File: config.mk
export PLATFORM = ihp-sg13g2
export DESIGN_NAME = kbd_conditioner
export DESIGN_NICKNAME = d
export VERILOG_FILES = /design/src/rtl/mw_pkg.sv /design/src/rtl/kbd_conditioner_debounce.sv /design/src/rtl/kbd_conditioner.sv
export SDC_FILE = /design/constraint.sdc
export NUM_CORES = 1
export LEC_CHECK = 0
export ABC_AREA = 1
export BUFFER_PORTS_ARGS = -buffer_cell sg13g2_buf_2
export CAP_MARGIN = 15
export CORE_MARGIN = 20
export CORE_UTILIZATION = 54
export DETAILED_ROUTE_END_ITERATION = 6
export PLACE_DENSITY = 0.77
export RECOVER_POWER = 25
export SKIP_CTS_REPAIR_TIMING = 1
export SYNTH_ARGS = -nofsm -noshare
export SYNTH_HDL_FRONTEND = slang
export SYNTH_SLANG_ARGS = --single-unit
export TNS_END_PERCENT = 5
File: constraint.sdc
create_clock -name clk -period 1.6 [get_ports clk]
set_input_delay 0.08 -clock clk [delete_from_list [all_inputs] [get_ports clk]]
set_output_delay 0.08 -clock clk [all_outputs]
set_load 0.02 [all_outputs]
File: src/rtl/mw_pkg.sv
// Constants and helpers shared by the keypad/button conditioning logic.
package mw_pkg;

    localparam int KEY_COUNT         = 10;
    localparam int DIGIT_W           = 4;
    localparam int DB_CYCLES_DEFAULT = 4;

    typedef struct packed {
        logic start;
        logic stop;
        logic clear;
    } cmd_t;

    // Lowest-index set bit wins when several keys are down together.
    function automatic logic [DIGIT_W-1:0] lowest_key(input logic [KEY_COUNT-1:0] v);
        lowest_key = '0;
        for (int i = KEY_COUNT - 1; i >= 0; i--) begin
            if (v[i]) begin
                lowest_key = DIGIT_W'(i);
            end
        end
    endfunction

    function automatic logic is_one_hot(input logic [KEY_COUNT-1:0] v);
        return (v != '0) && ((v & (v - KEY_COUNT'(1))) == '0);
    endfunction

endpackage

File: src/rtl/kbd_conditioner_debounce.sv
// Two-flop synchronizer followed by a vector debouncer: the stable value
// adopts a new sample only after it has been identical for DB_CYCLES cycles.
module debounce
    import mw_pkg::*;
#(
    parameter int               WIDTH     = 1,
    parameter int               DB_CYCLES = DB_CYCLES_DEFAULT,
    parameter logic [WIDTH-1:0] RST_VAL   = '0
) (
    input  logic             clk,
    input  logic             rst,
    input  logic [WIDTH-1:0] i_raw,
    output logic [WIDTH-1:0] o_stable
);

    localparam logic [7:0] CNT_TARGET = 8'(DB_CYCLES);

    logic [WIDTH-1:0] r_sync1;
    logic [WIDTH-1:0] r_sync2;
    logic [WIDTH-1:0] r_cand;
    logic [WIDTH-1:0] r_stable;
    logic [7:0]       r_cnt;

    logic [7:0] w_base;
    logic [7:0] w_next;
    logic       w_hit;

    // A sample that differs from the previous one restarts the run at one.
    always_comb begin
        w_base = (r_sync2 == r_cand) ? r_cnt : 8'd0;
        w_next = w_base + 8'd1;
        w_hit  = (w_next == CNT_TARGET);
    end

    always_ff @(posedge clk) begin
        if (rst) begin
            r_sync1  <= RST_VAL;
            r_sync2  <= RST_VAL;
            r_cand   <= RST_VAL;
            r_stable <= RST_VAL;
            r_cnt    <= 8'd0;
        end else begin
            r_sync1 <= i_raw;
            r_sync2 <= r_sync1;
            r_cand  <= r_sync2;
            if (r_sync2 == r_stable) begin
                r_cnt <= 8'd0;
            end else if (w_hit) begin
                r_stable <= r_sync2;
                r_cnt    <= 8'd0;
            end else begin
                r_cnt <= w_next;
            end
        end
    end

    assign o_stable = r_stable;

endmodule

File: src/rtl/kbd_conditioner.sv
// Keypad, command-button and door-switch conditioner: synchronize, debounce,
// and turn presses into one-cycle strobes. Option: KBD_MULTI_KEY_REJECT_EN.
module kbd_conditioner
    import mw_pkg::*;
#(
    parameter int DB_CYCLES = DB_CYCLES_DEFAULT
) (
    input  logic                 clk,
    input  logic                 rst,
    input  logic [KEY_COUNT-1:0] kbd,
    input  logic                 startn,
    input  logic                 stopn,
    input  logic                 clearn,
    input  logic                 door_closed,
    output logic [DIGIT_W-1:0]   digit,
    output logic                 digit_valid,
    output logic                 start_pulse,
    output logic                 stop_pulse,
    output logic                 clear_pulse,
    output logic                 door_closed_db
);

    logic [KEY_COUNT-1:0] w_kbd_db;
    logic                 w_startn_db;
    logic                 w_stopn_db;
    logic                 w_clearn_db;
    logic                 w_door_db;

    debounce #(.WIDTH(KEY_COUNT), .DB_CYCLES(DB_CYCLES), .RST_VAL('0)) u_db_kbd (
        .clk(clk), .rst(rst), .i_raw(kbd), .o_stable(w_kbd_db)
    );

    debounce #(.WIDTH(1), .DB_CYCLES(DB_CYCLES), .RST_VAL(1'b1)) u_db_start (
        .clk(clk), .rst(rst), .i_raw(startn), .o_stable(w_startn_db)
    );

    debounce #(.WIDTH(1), .DB_CYCLES(DB_CYCLES), .RST_VAL(1'b1)) u_db_stop (
        .clk(clk), .rst(rst), .i_raw(stopn), .o_stable(w_stopn_db)
    );

    debounce #(.WIDTH(1), .DB_CYCLES(DB_CYCLES), .RST_VAL(1'b1)) u_db_clear (
        .clk(clk), .rst(rst), .i_raw(clearn), .o_stable(w_clearn_db)
    );

    debounce #(.WIDTH(1), .DB_CYCLES(DB_CYCLES), .RST_VAL(1'b0)) u_db_door (
        .clk(clk), .rst(rst), .i_raw(door_closed), .o_stable(w_door_db)
    );

    logic                 r_key_lock;
    logic [DIGIT_W-1:0]   r_digit;
    logic                 r_digit_valid;
    cmd_t                 r_pressed_prev;
    cmd_t                 r_pulse;
    logic                 r_door_db;

    cmd_t w_pressed;
    cmd_t w_edge;
    logic w_key_press;
    logic w_key_accept;

    // The lock follows the stable vector, so only a 0 -> nonzero step strobes.
    always_comb begin
        w_pressed.start = ~w_startn_db;
        w_pressed.stop  = ~w_stopn_db;
        w_pressed.clear = ~w_clearn_db;
        w_edge          = w_pressed & ~r_pressed_prev;
        w_key_press     = (|w_kbd_db) & ~r_key_lock;
`ifdef KBD_MULTI_KEY_REJECT_EN
        w_key_accept    = w_key_press & is_one_hot(w_kbd_db);
`else
        w_key_accept    = w_key_press;
`endif
    end

    always_ff @(posedge clk) begin
        if (rst) begin
            r_key_lock     <= 1'b0;
            r_digit        <= '0;
            r_digit_valid  <= 1'b0;
            r_pressed_prev <= '0;
            r_pulse        <= '0;
            r_door_db      <= 1'b0;
        end else begin
            r_key_lock     <= |w_kbd_db;
            r_digit_valid  <= w_key_accept;
            if (w_key_accept) begin
                r_digit <= lowest_key(w_kbd_db);
            end
            r_pressed_prev <= w_pressed;
            r_pulse.stop   <= w_edge.stop;
            r_pulse.clear  <= w_edge.clear;
            r_pulse.start  <= w_edge.start & ~w_edge.stop & ~w_edge.clear;
            r_door_db      <= w_door_db;
        end
    end

    assign digit          = r_digit;
    assign digit_valid    = r_digit_valid;
    assign start_pulse    = r_pulse.start;
    assign stop_pulse     = r_pulse.stop;
    assign clear_pulse    = r_pulse.clear;
    assign door_closed_db = r_door_db;

endmodule

**Word-level counts from Yosys, hierarchy flattened**

Index checks and enable logic that the tools add are counted.

- Add/sub/neg operators: 5
- Equality and inequality tests: 15
- Mux-type cells: 15
- Bitwise gates (word level): 16
- Reduce and logical (&&, ||, !) cells: 11

Operator list:

| kind | number |
|---|---|
| 8-bit by 1-bit adder with 8-bit output (second input constant) | 5 |
| 8-bit by 3-bit equality test with 1-bit output (second input constant) | 5 |
| 4-bit two-way mux | 10 |
| 8-bit two-way mux | 5 |
| 10-bit equality test | 2 |
| 3-bit OR reduction | 5 |
| 1-bit inverter | 11 |
| 2-bit AND reduction | 5 |
| 10-bit OR reduction | 1 |
| 1-bit equality test | 8 |
| 1-bit AND | 3 |
| 3-bit AND | 1 |
| 3-bit inverter | 1 |

- Register bits: 109
- Input bits: 16
- Output and inout bits: 9
- Word-level logic and storage cells: 97

**Depth between registers and ports, before layout**

Gate-level depths: netlist of run 1.

- Depth in word-level cells: 10
- Gate-level depth with buffers: 19
- Gate-level depth less buffers: 17

**Modules after synthesis**

Synthesis of run 1 repeated with hierarchy kept, for this count alone.

- Cell total of the unflattened synthesis: 600
- Area total of the unflattened synthesis: 9581.5 um^2

By module, submodules not included:

| module | times used | cells an instance | area each (um^2) |
|---|---|---|---|
| debounce at u_db_kbd | 1 | 233 | 4004.2 |
| debounce at u_db_clear ... | 3 | 74 | 1104.9 |
| kbd_conditioner | 1 | 69 | 1135.8 |
| debounce at u_db_door | 1 | 76 | 1126.7 |

**Least setup slack after synthesis of run 1**

Ideal clock, no wire load.

- Kind: flip-flop to flip-flop
- From: register u_db_kbd.r_sync2[7]
- To: register u_db_kbd.r_stable[0] (netlist: u_db_kbd.o_stable[0])
- Arrival: 1.457 ns
- Data required time: 1.482 ns
- Setup slack: 0.025 ns
- Stages on the path, launching flop included: 16
- Path buffers: 2
- Period minus slack after synthesis: 1.575 ns
- Cell sequence: dfrbpq_1 xnor2_1 nand2_1 nor2_2 nand3_1 buf_4 nor3_2 nand4_1 nand2_1 nand2b_2 nor2_2 nand2_2 nor2_2 buf_8 nand3_1 nor2b_2

- Longest elaborated chain between the ends: 5

Ends and longest elaborated chain:

| item | RTL line | RTL |
|---|---|---|
| from (decl) | kbd_conditioner_debounce.sv:19 | `logic [WIDTH-1:0] r_sync2;` |
| from (signal assigned) | kbd_conditioner_debounce.sv:44 | `r_sync2 <= r_sync1;` |
| 10-bit equality test | kbd_conditioner_debounce.sv:30 | `w_base = (r_sync2 == r_cand) ? r_cnt : 8'd0;` |
| 8-bit two-way mux | kbd_conditioner_debounce.sv:30 |  |
| 8-bit by 1-bit adder with 8-bit output | kbd_conditioner_debounce.sv:31 | `w_next = w_base + 8'd1;` |
| 8-bit by 3-bit equality test with 1-bit output | kbd_conditioner_debounce.sv:32 | `w_hit = (w_next == CNT_TARGET);` |
| 2-bit AND reduction (no line) (*) | -- |  |
| to (signal assigned) | kbd_conditioner_debounce.sv:49 | `r_stable <= r_sync2;` |
| to (decl) | kbd_conditioner_debounce.sv:21 | `logic [WIDTH-1:0] r_stable;` |

Every way passes the cells marked *; elsewhere a longest branch is shown, timed or not.
A chain may end at the register's enable or synchronous reset.

**Worst setup path after layout of run 1**

- From: register u_db_kbd.r_sync2[0]
- To: register u_db_kbd.r_stable[3] (netlist: u_db_kbd.o_stable[3])

The elaborated chain is that of the path after synthesis.

==> results of run 1 <==
[kinds of logic (layout without fill, tap and decap cells)]
group           Yosys count  in the layout  share of synthesized area [%]
buf+inv                  79            198                           6.03
compound gates           47             47                           4.91
simple gates            275            275                           26.9
flops                   109            109                           57.8
other cells               1            109                         0.0786
xor+xnor                 27             27                           4.24
[layout make-up]
type | instances | area share, %
clock buffer | 17 | 3.43
inverter | 62 | 3.13
multi-input combinational | 349 | 29.7
tie | 109 | 6.93
clock inverter | 3 | 0.143
sequential | 109 | 46.9
timing repair buffer | 116 | 9.82
[registers in the layout, indices dropped and copies added, names as in the netlist, 3 cells and up]
name,flops
u_db_kbd.o_stable,10
u_db_clear.r_cnt,8
u_db_stop.r_cnt,8
r_pressed_prev,3
digit,4
u_db_kbd.r_sync1,10
u_db_kbd.r_cnt,8
u_db_door.r_cnt,8
u_db_start.r_cnt,8
u_db_kbd.r_cand,10
u_db_kbd.r_sync2,10
[layer usage]
| metal | GRT usage, % | share of wire, % | vias up | routed length (µm) |
|---|---|---|---|---|
| Metal2 | 16.8 | 56 | 1647 | 7650 |
| Metal3 | 9.99 | 40 | 104 | 5510 |
| Metal1 | - | - | 2124 | - |
| Metal4 | 0.126 | 4.1 | 6 | 562 |
| Metal5 | 0 | 0.11 | - | 15 |
[how the worst max path moves through the flow]
| stage | startpoint | depth (start not counted) | end |
|---|---|---|---|
| 3_5_place_dp | u_db_kbd.r_sync2[7]$_SDFF_PP0_ | 16 | u_db_kbd.o_stable[1]$_SDFFE_PP0P_ |
| 4_1_cts | u_db_kbd.r_sync2[7]$_SDFF_PP0_ | 16 | u_db_kbd.o_stable[3]$_SDFFE_PP0P_ |
| 2_1_floorplan | u_db_kbd.r_sync2[7]$_SDFF_PP0_ | 15 | u_db_kbd.o_stable[0]$_SDFFE_PP0P_ |
| 5_1_grt | u_db_kbd.r_sync2[0]$_SDFF_PP0_ | 18 | u_db_kbd.o_stable[3]$_SDFFE_PP0P_ |
| 3_3_place_gp | u_db_kbd.r_sync2[0]$_SDFF_PP0_ | 18 | u_db_kbd.o_stable[2]$_SDFFE_PP0P_ |
| 6_report | u_db_kbd.r_sync2[0]$_SDFF_PP0_ | 18 | u_db_kbd.o_stable[3]$_SDFFE_PP0P_ |
[placed cells by master, fill, tap and decap left out]
cell type      instances
buf_4                  2
a221oi_1               1
nor3_1                10
dfrbpq_1             103
inv_1                 58
dlygate4sd3_1         19
nand2b_2               2
nor4_1                 3
nor2b_2               13
and2_1                 3
buf_2                 28
buf_1                 65
or2_2                  1
xor2_1                 7
nor3_2                11
nand2b_1              15
xnor2_1               20
a21oi_1               20
nand2_1               53
a21oi_2                2
dfrbpq_2               6
o21ai_1               16
nand4_1                4
nand3b_1               2
inv_4                  2
a21o_1                 1
inv_2                  5
buf_8                 19
and4_1                 2
a22oi_1                7
nand3_1               24
tiehi                109
nor2b_1               39
nor2_2                16
and3_2                 2
nand2_2               17
and2_2                 1
nor2_1                57
[per-stage QoR]
stage	setup TNS [ns]	total power, mW
after floorplan	0	3.88
after global placement	-1.05	3.93
after detailed placement	-3.11	3.94
after CTS	-3.63	5.33
after global routing	-8.90	5.49
final	-3.17	5.32
[power groups by stage]
stage          registers [mW]  clock network, mW  logic (mW)
2_1_floorplan            3.75                  0       0.132
3_3_place_gp             3.75                  0       0.179
3_5_place_dp             3.75                  0       0.183
4_1_cts                  3.71               1.43       0.184
5_1_grt                  3.72               1.52       0.251
6_report                 3.72               1.38       0.225
==> qor.yml, run 1 <==
status:
  outcome: "finished, violations left"
  violations: "fanout limit, setup timing"
logic_synthesis:
  synth_area_um2: 9240
  synth_top_area_share_pct: 57.8
  seq_area_frac_synth_pct: 57.8
  syn_area_per_cell_um2: 17.2
  yosysTopAreaCell: "dfrbpq_1"
  synth.area.top_cells: "dfrbpq_1 58%, nor2_1 4.7%, nand2_1 4.5%, nor2b_1 4.0%, inv_1 3.4%"
  synth_seq_cells: 109
  synthTopCellsByCount: "109 x dfrbpq_1, 60 x nor2_1, 57 x inv_1, 57 x nand2_1, 41 x nor2b_1"
  synth.distinct_cells: 36
  syn_inst: 538
  synth_flop_cell: "dfrbpq_1"
  ys_warn_count: 1
  yosys.cell_count.top_type: "dfrbpq_1"
finish:
  antennaDiodeCount: 0
  n_fill_cell: 737
  drive_gt1_share_pct: 16.6
  regArea_um2: 5350
  syn2layout_area_growth_pct: 23.6
  fin_area_um2: 11400
  multi_input_area_um2: 3390
  final_util_pct: 70.1
  stdcell_count: 765
  nNetsFinal: 780
critical_path:
  crit_arrival_ns: 2.04
  worstSetupPathType: "register to register"
  cpLargestDelayFamily: "simple AND/OR/NAND/NOR gates"
  reg2reg_slack_ns: -0.22
  crit_chain: "inv_4 -> nor2_2 -> nor2_2 -> nand2_2 -> nor2_2 -> nand3_1 -> buf_2 -> nor2b_2 -> buf_2 -> nand4_1 -> nand2_1 -> inv_2 -> nor2_2 -> nand2_2 -> nor2_2 -> buf_8 -> nand3_1 -> nor2b_2"
  reg2regPathDepth: 18
  crit_required_ns: 1.82
  r2r_start: "u_db_kbd.r_sync2[0]$_SDFF_PP0_"
  cp-end-kind: "register"
  path_common_cell: "nor2_2"
  start_kind: "register"
  cp_num_buf_inv: 5
  critPathMaxFanout: 8
  slowest_stage: "dfrbpq_2"
  max_stage_delay_ns: 0.20
  worst_r2r_endpoint: "u_db_kbd.o_stable[3]$_SDFFE_PP0P_"
power:
  max-vdd-ir-drop_v: 0.00448
  power_density_nw_per_um2: 466
  swShare_pct: 14.3
  intPower_mw: 4.56
  switchingPower_mw: 0.760
  seqPwrFrac_pct: 69.9
  p_clk_share_pct: 25.9
  pwr-share-comb_pct: 4.2
  p_leak_nw: 373
sta:
  fmax_mhz: 548
  grt_setup_unrepaired: "true"
  fanout_violations: 1
  drv_slew: 0
  clock_skew_ns: 0.00371
  tightest_slew_ns: 0.315
  whs_ns: 0.252
  fin_crit_ns: 1.82
  finalSetupViolations: 19
  setup_ws_ns: -0.225
  timing.final.crit_share_pct: 114
  hold_viol_final: 0
  slew_headroom_pct: 87.4
floorplan:
  taps: 0
  design.die.area_um2: 29200
  dieHeight_um: 171
  coreArea_um2: 16300
  ioPinCount: 25
  start_util_pct: 56.7
  row_count: 33
  die_w_um: 171
global_route:
  grt_pass1_vias: 3872
  overflow: 0
  grtUsageTotal_pct: 6.52
  antenna_found_initial: 0
  grt_first_pass_wirelength_um: 22300
  grt_max_degree: 17
clock_tree:
  clk_pin_slew_ns: 0.04
  clock_sinks: 109
  cts_tree: "built"
  htreeDepth: 4
  cts_buffers: 17
  root_buffer: "buf_4"
  clkLatencyLatePin_ns: 0.33
  clock_path_buffers: 2
route:
  drc_errors: 0
  drt_wl_total_um: 13700
  drt_iter0_markers: 178
  first_pass_iters: 4
  drt-wirelength-per-cell_um: 18.0
  vias: 3881
  ant_nets: 0
  routed_via_density: 5.07
job:
  maxCapViolations: 0
place:
  placed_area_um2: 10500
  dp.final_hpwl_um: 10300
  placed_cells: 716
  pre_cts_ws_ns: -0.161
  portBuffers: 24
  gp_congestion: 0.497
worst_hold_path:
  hold_depth: 1
  hp-class: "register to register"
  worstHoldStart: "r_pressed_prev[2]$_SDFF_PP0_"
  hold_end: "start_pulse$_SDFF_PP0_"
Note: power is estimated with default switching activity, not from simulation.
==> run 2: changes to the inputs <==
--- a/config.mk
+++ b/config.mk
@@ -8,6 +8,7 @@
 export ABC_AREA = 1
 export BUFFER_PORTS_ARGS = -buffer_cell sg13g2_buf_2
 export CAP_MARGIN = 15
+export CORE_ASPECT_RATIO = 0.75
 export CORE_MARGIN = 20
 export CORE_UTILIZATION = 54
 export DETAILED_ROUTE_END_ITERATION = 6
==> run 2 against run 1 <==
  * The run still ends with fanout limit, setup timing unresolved
  * Fmax shrank 4.1%
  * Count of clock-buffer cells in the layout unchanged
  * Non-clock buffer count unchanged
  * Design area up 3.1%
  * Cell count stayed put
  * Combinational power is 3% lower
  * Largest cell class unchanged
==> qor.yml, run 2 (synthesized netlist as in run 1, its figures left out) <==
status:
  outcome: "finished, violations left"  # unchanged
  violations: "fanout limit, setup timing"  # unchanged
sta:
  drv_slew: 0  # unchanged
  grt_setup_unrepaired: "true"  # unchanged
  fanout_violations: 1  # unchanged
  slew_headroom_pct: 88.6  # was 87.4%
  finalSetupViolations: 20  # was 19
  fmax_mhz: 525  # was 548 MHz
  timing.final.crit_share_pct: 119  # was 114%
  fin_crit_ns: 1.90  # was 1.82 ns
  clock_skew_ns: 0.00441  # was 0.00371 ns
  hold_viol_final: 0  # unchanged
  tightest_slew_ns: 0.286  # was 0.315 ns
  setup_ws_ns: -0.303  # was -0.225 ns
critical_path:
  cp-end-kind: "register"  # unchanged
  crit_arrival_ns: 2.07  # was 2.04 ns
  critPathMaxFanout: 8  # unchanged
  worstSetupPathType: "register to register"  # unchanged
  start_kind: "register"  # unchanged
  crit_required_ns: 1.77  # was 1.82 ns
power:
  power_density_nw_per_um2: 526  # was 466 nW/µm²
  p_leak_nw: 372  # was 373 nW
  total_power_mw: 6.19  # was 5.32 mW
  max-vdd-ir-drop_v: 0.0180  # was 0.00448 V
route:
  ant_nets: 0  # unchanged
  drt-wirelength-per-cell_um: 17.9  # was 18.0 µm
  drt_wl_total_um: 13700  # about the same
  first_pass_iters: 4  # unchanged
  drc_errors: 0  # unchanged
  drt_iter0_markers: 154  # was 178
  vias: 3767  # was 3881
  routed_via_density: 4.92  # was 5.07
clock_tree:
  root_buffer: "buf_8"  # was buf_4
  cts_buffers: 17  # unchanged
  clk_pin_slew_ns: 0.03  # was 0.04 ns
  cts_tree: "built"  # unchanged
  clkLatencyLatePin_ns: 0.30  # was 0.33 ns
  clock_sinks: 109  # unchanged
  clock_path_buffers: 2  # unchanged
  htreeDepth: 4  # unchanged
global_route:
  antenna_found_initial: 0  # unchanged
  grtUsageTotal_pct: 6.27  # was 6.52%
  grt_max_degree: 17  # unchanged
  overflow: 0  # unchanged
  grt_pass1_vias: 3827  # was 3872
  grt_first_pass_wirelength_um: 21600  # was 22300 µm
floorplan:
  ioPinCount: 25  # unchanged
  coreArea_um2: 16500  # was 16300 µm²
  dieHeight_um: 153  # was 171 µm
  die_w_um: 191  # was 171 µm
  row_count: 29  # was 33
  design.die.area_um2: 29300  # was 29200 µm²
  taps: 0  # unchanged
  start_util_pct: 55.9  # was 56.7%
place:
  pre_cts_ws_ns: -0.176  # was -0.161 ns
  placed_area_um2: 10500  # about the same
  placed_cells: 709  # was 716
  dp.final_hpwl_um: 10100  # was 10300 µm
  gp_congestion: 0.494  # was 0.497
  portBuffers: 24  # unchanged
finish:
  drive_gt1_share_pct: 16.1  # was 16.6%
  stdcell_count: 765  # unchanged
  nNetsFinal: 780  # unchanged
  syn2layout_area_growth_pct: 27.4  # was 23.6%
  antennaDiodeCount: 0  # unchanged
  n_fill_cell: 748  # was 737
  multi_input_area_um2: 3430  # was 3390 µm²
  regArea_um2: 5350  # about the same
  fin_area_um2: 11800  # was 11400 µm²
  final_util_pct: 71.2  # was 70.1%
  mostFrequentLayoutCells: "109 x tiehi, 105 x dfrbpq_1, 78 x buf_1"  # was 109 x tiehi, 103 x dfrbpq_1, 65 x buf_1
  mostFrequentLayoutCell: "tiehi"  # unchanged
job:
  maxCapViolations: 0  # unchanged
worst_hold_path:
  hp-class: "register to register"  # unchanged
==> run 2: cell count changes in the layout (fill, tap and decap cells not counted), sizes merged <==
cell         change
buf              +4
dlygate4sd3      -4
==> run 2: power breakdown <==
part           switching, mW  internal [mW]
clock network          0.745           1.50
registers             0.0142           3.71
logic                  0.126         0.0922
==> run 2: critical path, stage by stage, from the launching register on <==
cell and delay [ns]:
dfrbpq_1 0.19, xnor2_1 0.10, nand2_1 0.09, nor2_2 0.09
nand3_1 0.15, buf_2 0.13, nor2b_2 0.09, nand4_1 0.12
buf_2 0.13, nor3_2 0.13, nor2b_1 0.07, nor2_2 0.06
nand3_1 0.15, buf_8 0.14, nand2_2 0.03, nand2_2 0.04
nor2b_1 0.07
==> run 2: routing by layer <==
metal	wire length (µm)	track usage, %	vias to the layer above
Metal1	-	-	2132
Metal2	7430	15.2	1563
Metal3	5930	10.4	72
Metal4	319	0	0
Metal5	0	0	-
==> run 2: layout make-up <==
type,count,area share [%]
Clock inverter,3,0.139
Clock buffer,17,6.37
Inverter,62,3.02
Tie cell,109,6.72
Multi-Input combinational cell,349,29.1
Sequential cell,109,45.4
Timing Repair Buffer,116,9.16
==> run 2: per-stage QoR <==
step                TNS [ns]  hold WS [ns]
detailed placement     -2.41         0.236
global placement       -1.28         0.234
global route           -8.82         0.263
CTS                    -2.86       -0.0802
floorplan                  0         0.170
finish                 -4.64         0.248
==> run 2: path summary, 6_finish.rpt <==
path	start	end	slack [ns]	cells past startpoint
setup / recovery	u_db_kbd.r_sync2[7]$_SDFF_PP0_	u_db_kbd.o_stable[5]$_SDFFE_PP0P_	-0.30	16
hold / removal	r_pressed_prev[2]$_SDFF_PP0_	start_pulse$_SDFF_PP0_	0.25	1
setup reg to reg	u_db_kbd.r_sync2[7]$_SDFF_PP0_	u_db_kbd.o_stable[5]$_SDFFE_PP0P_	-0.30	16
hold reg to reg	r_pressed_prev[2]$_SDFF_PP0_	start_pulse$_SDFF_PP0_	0.25	1
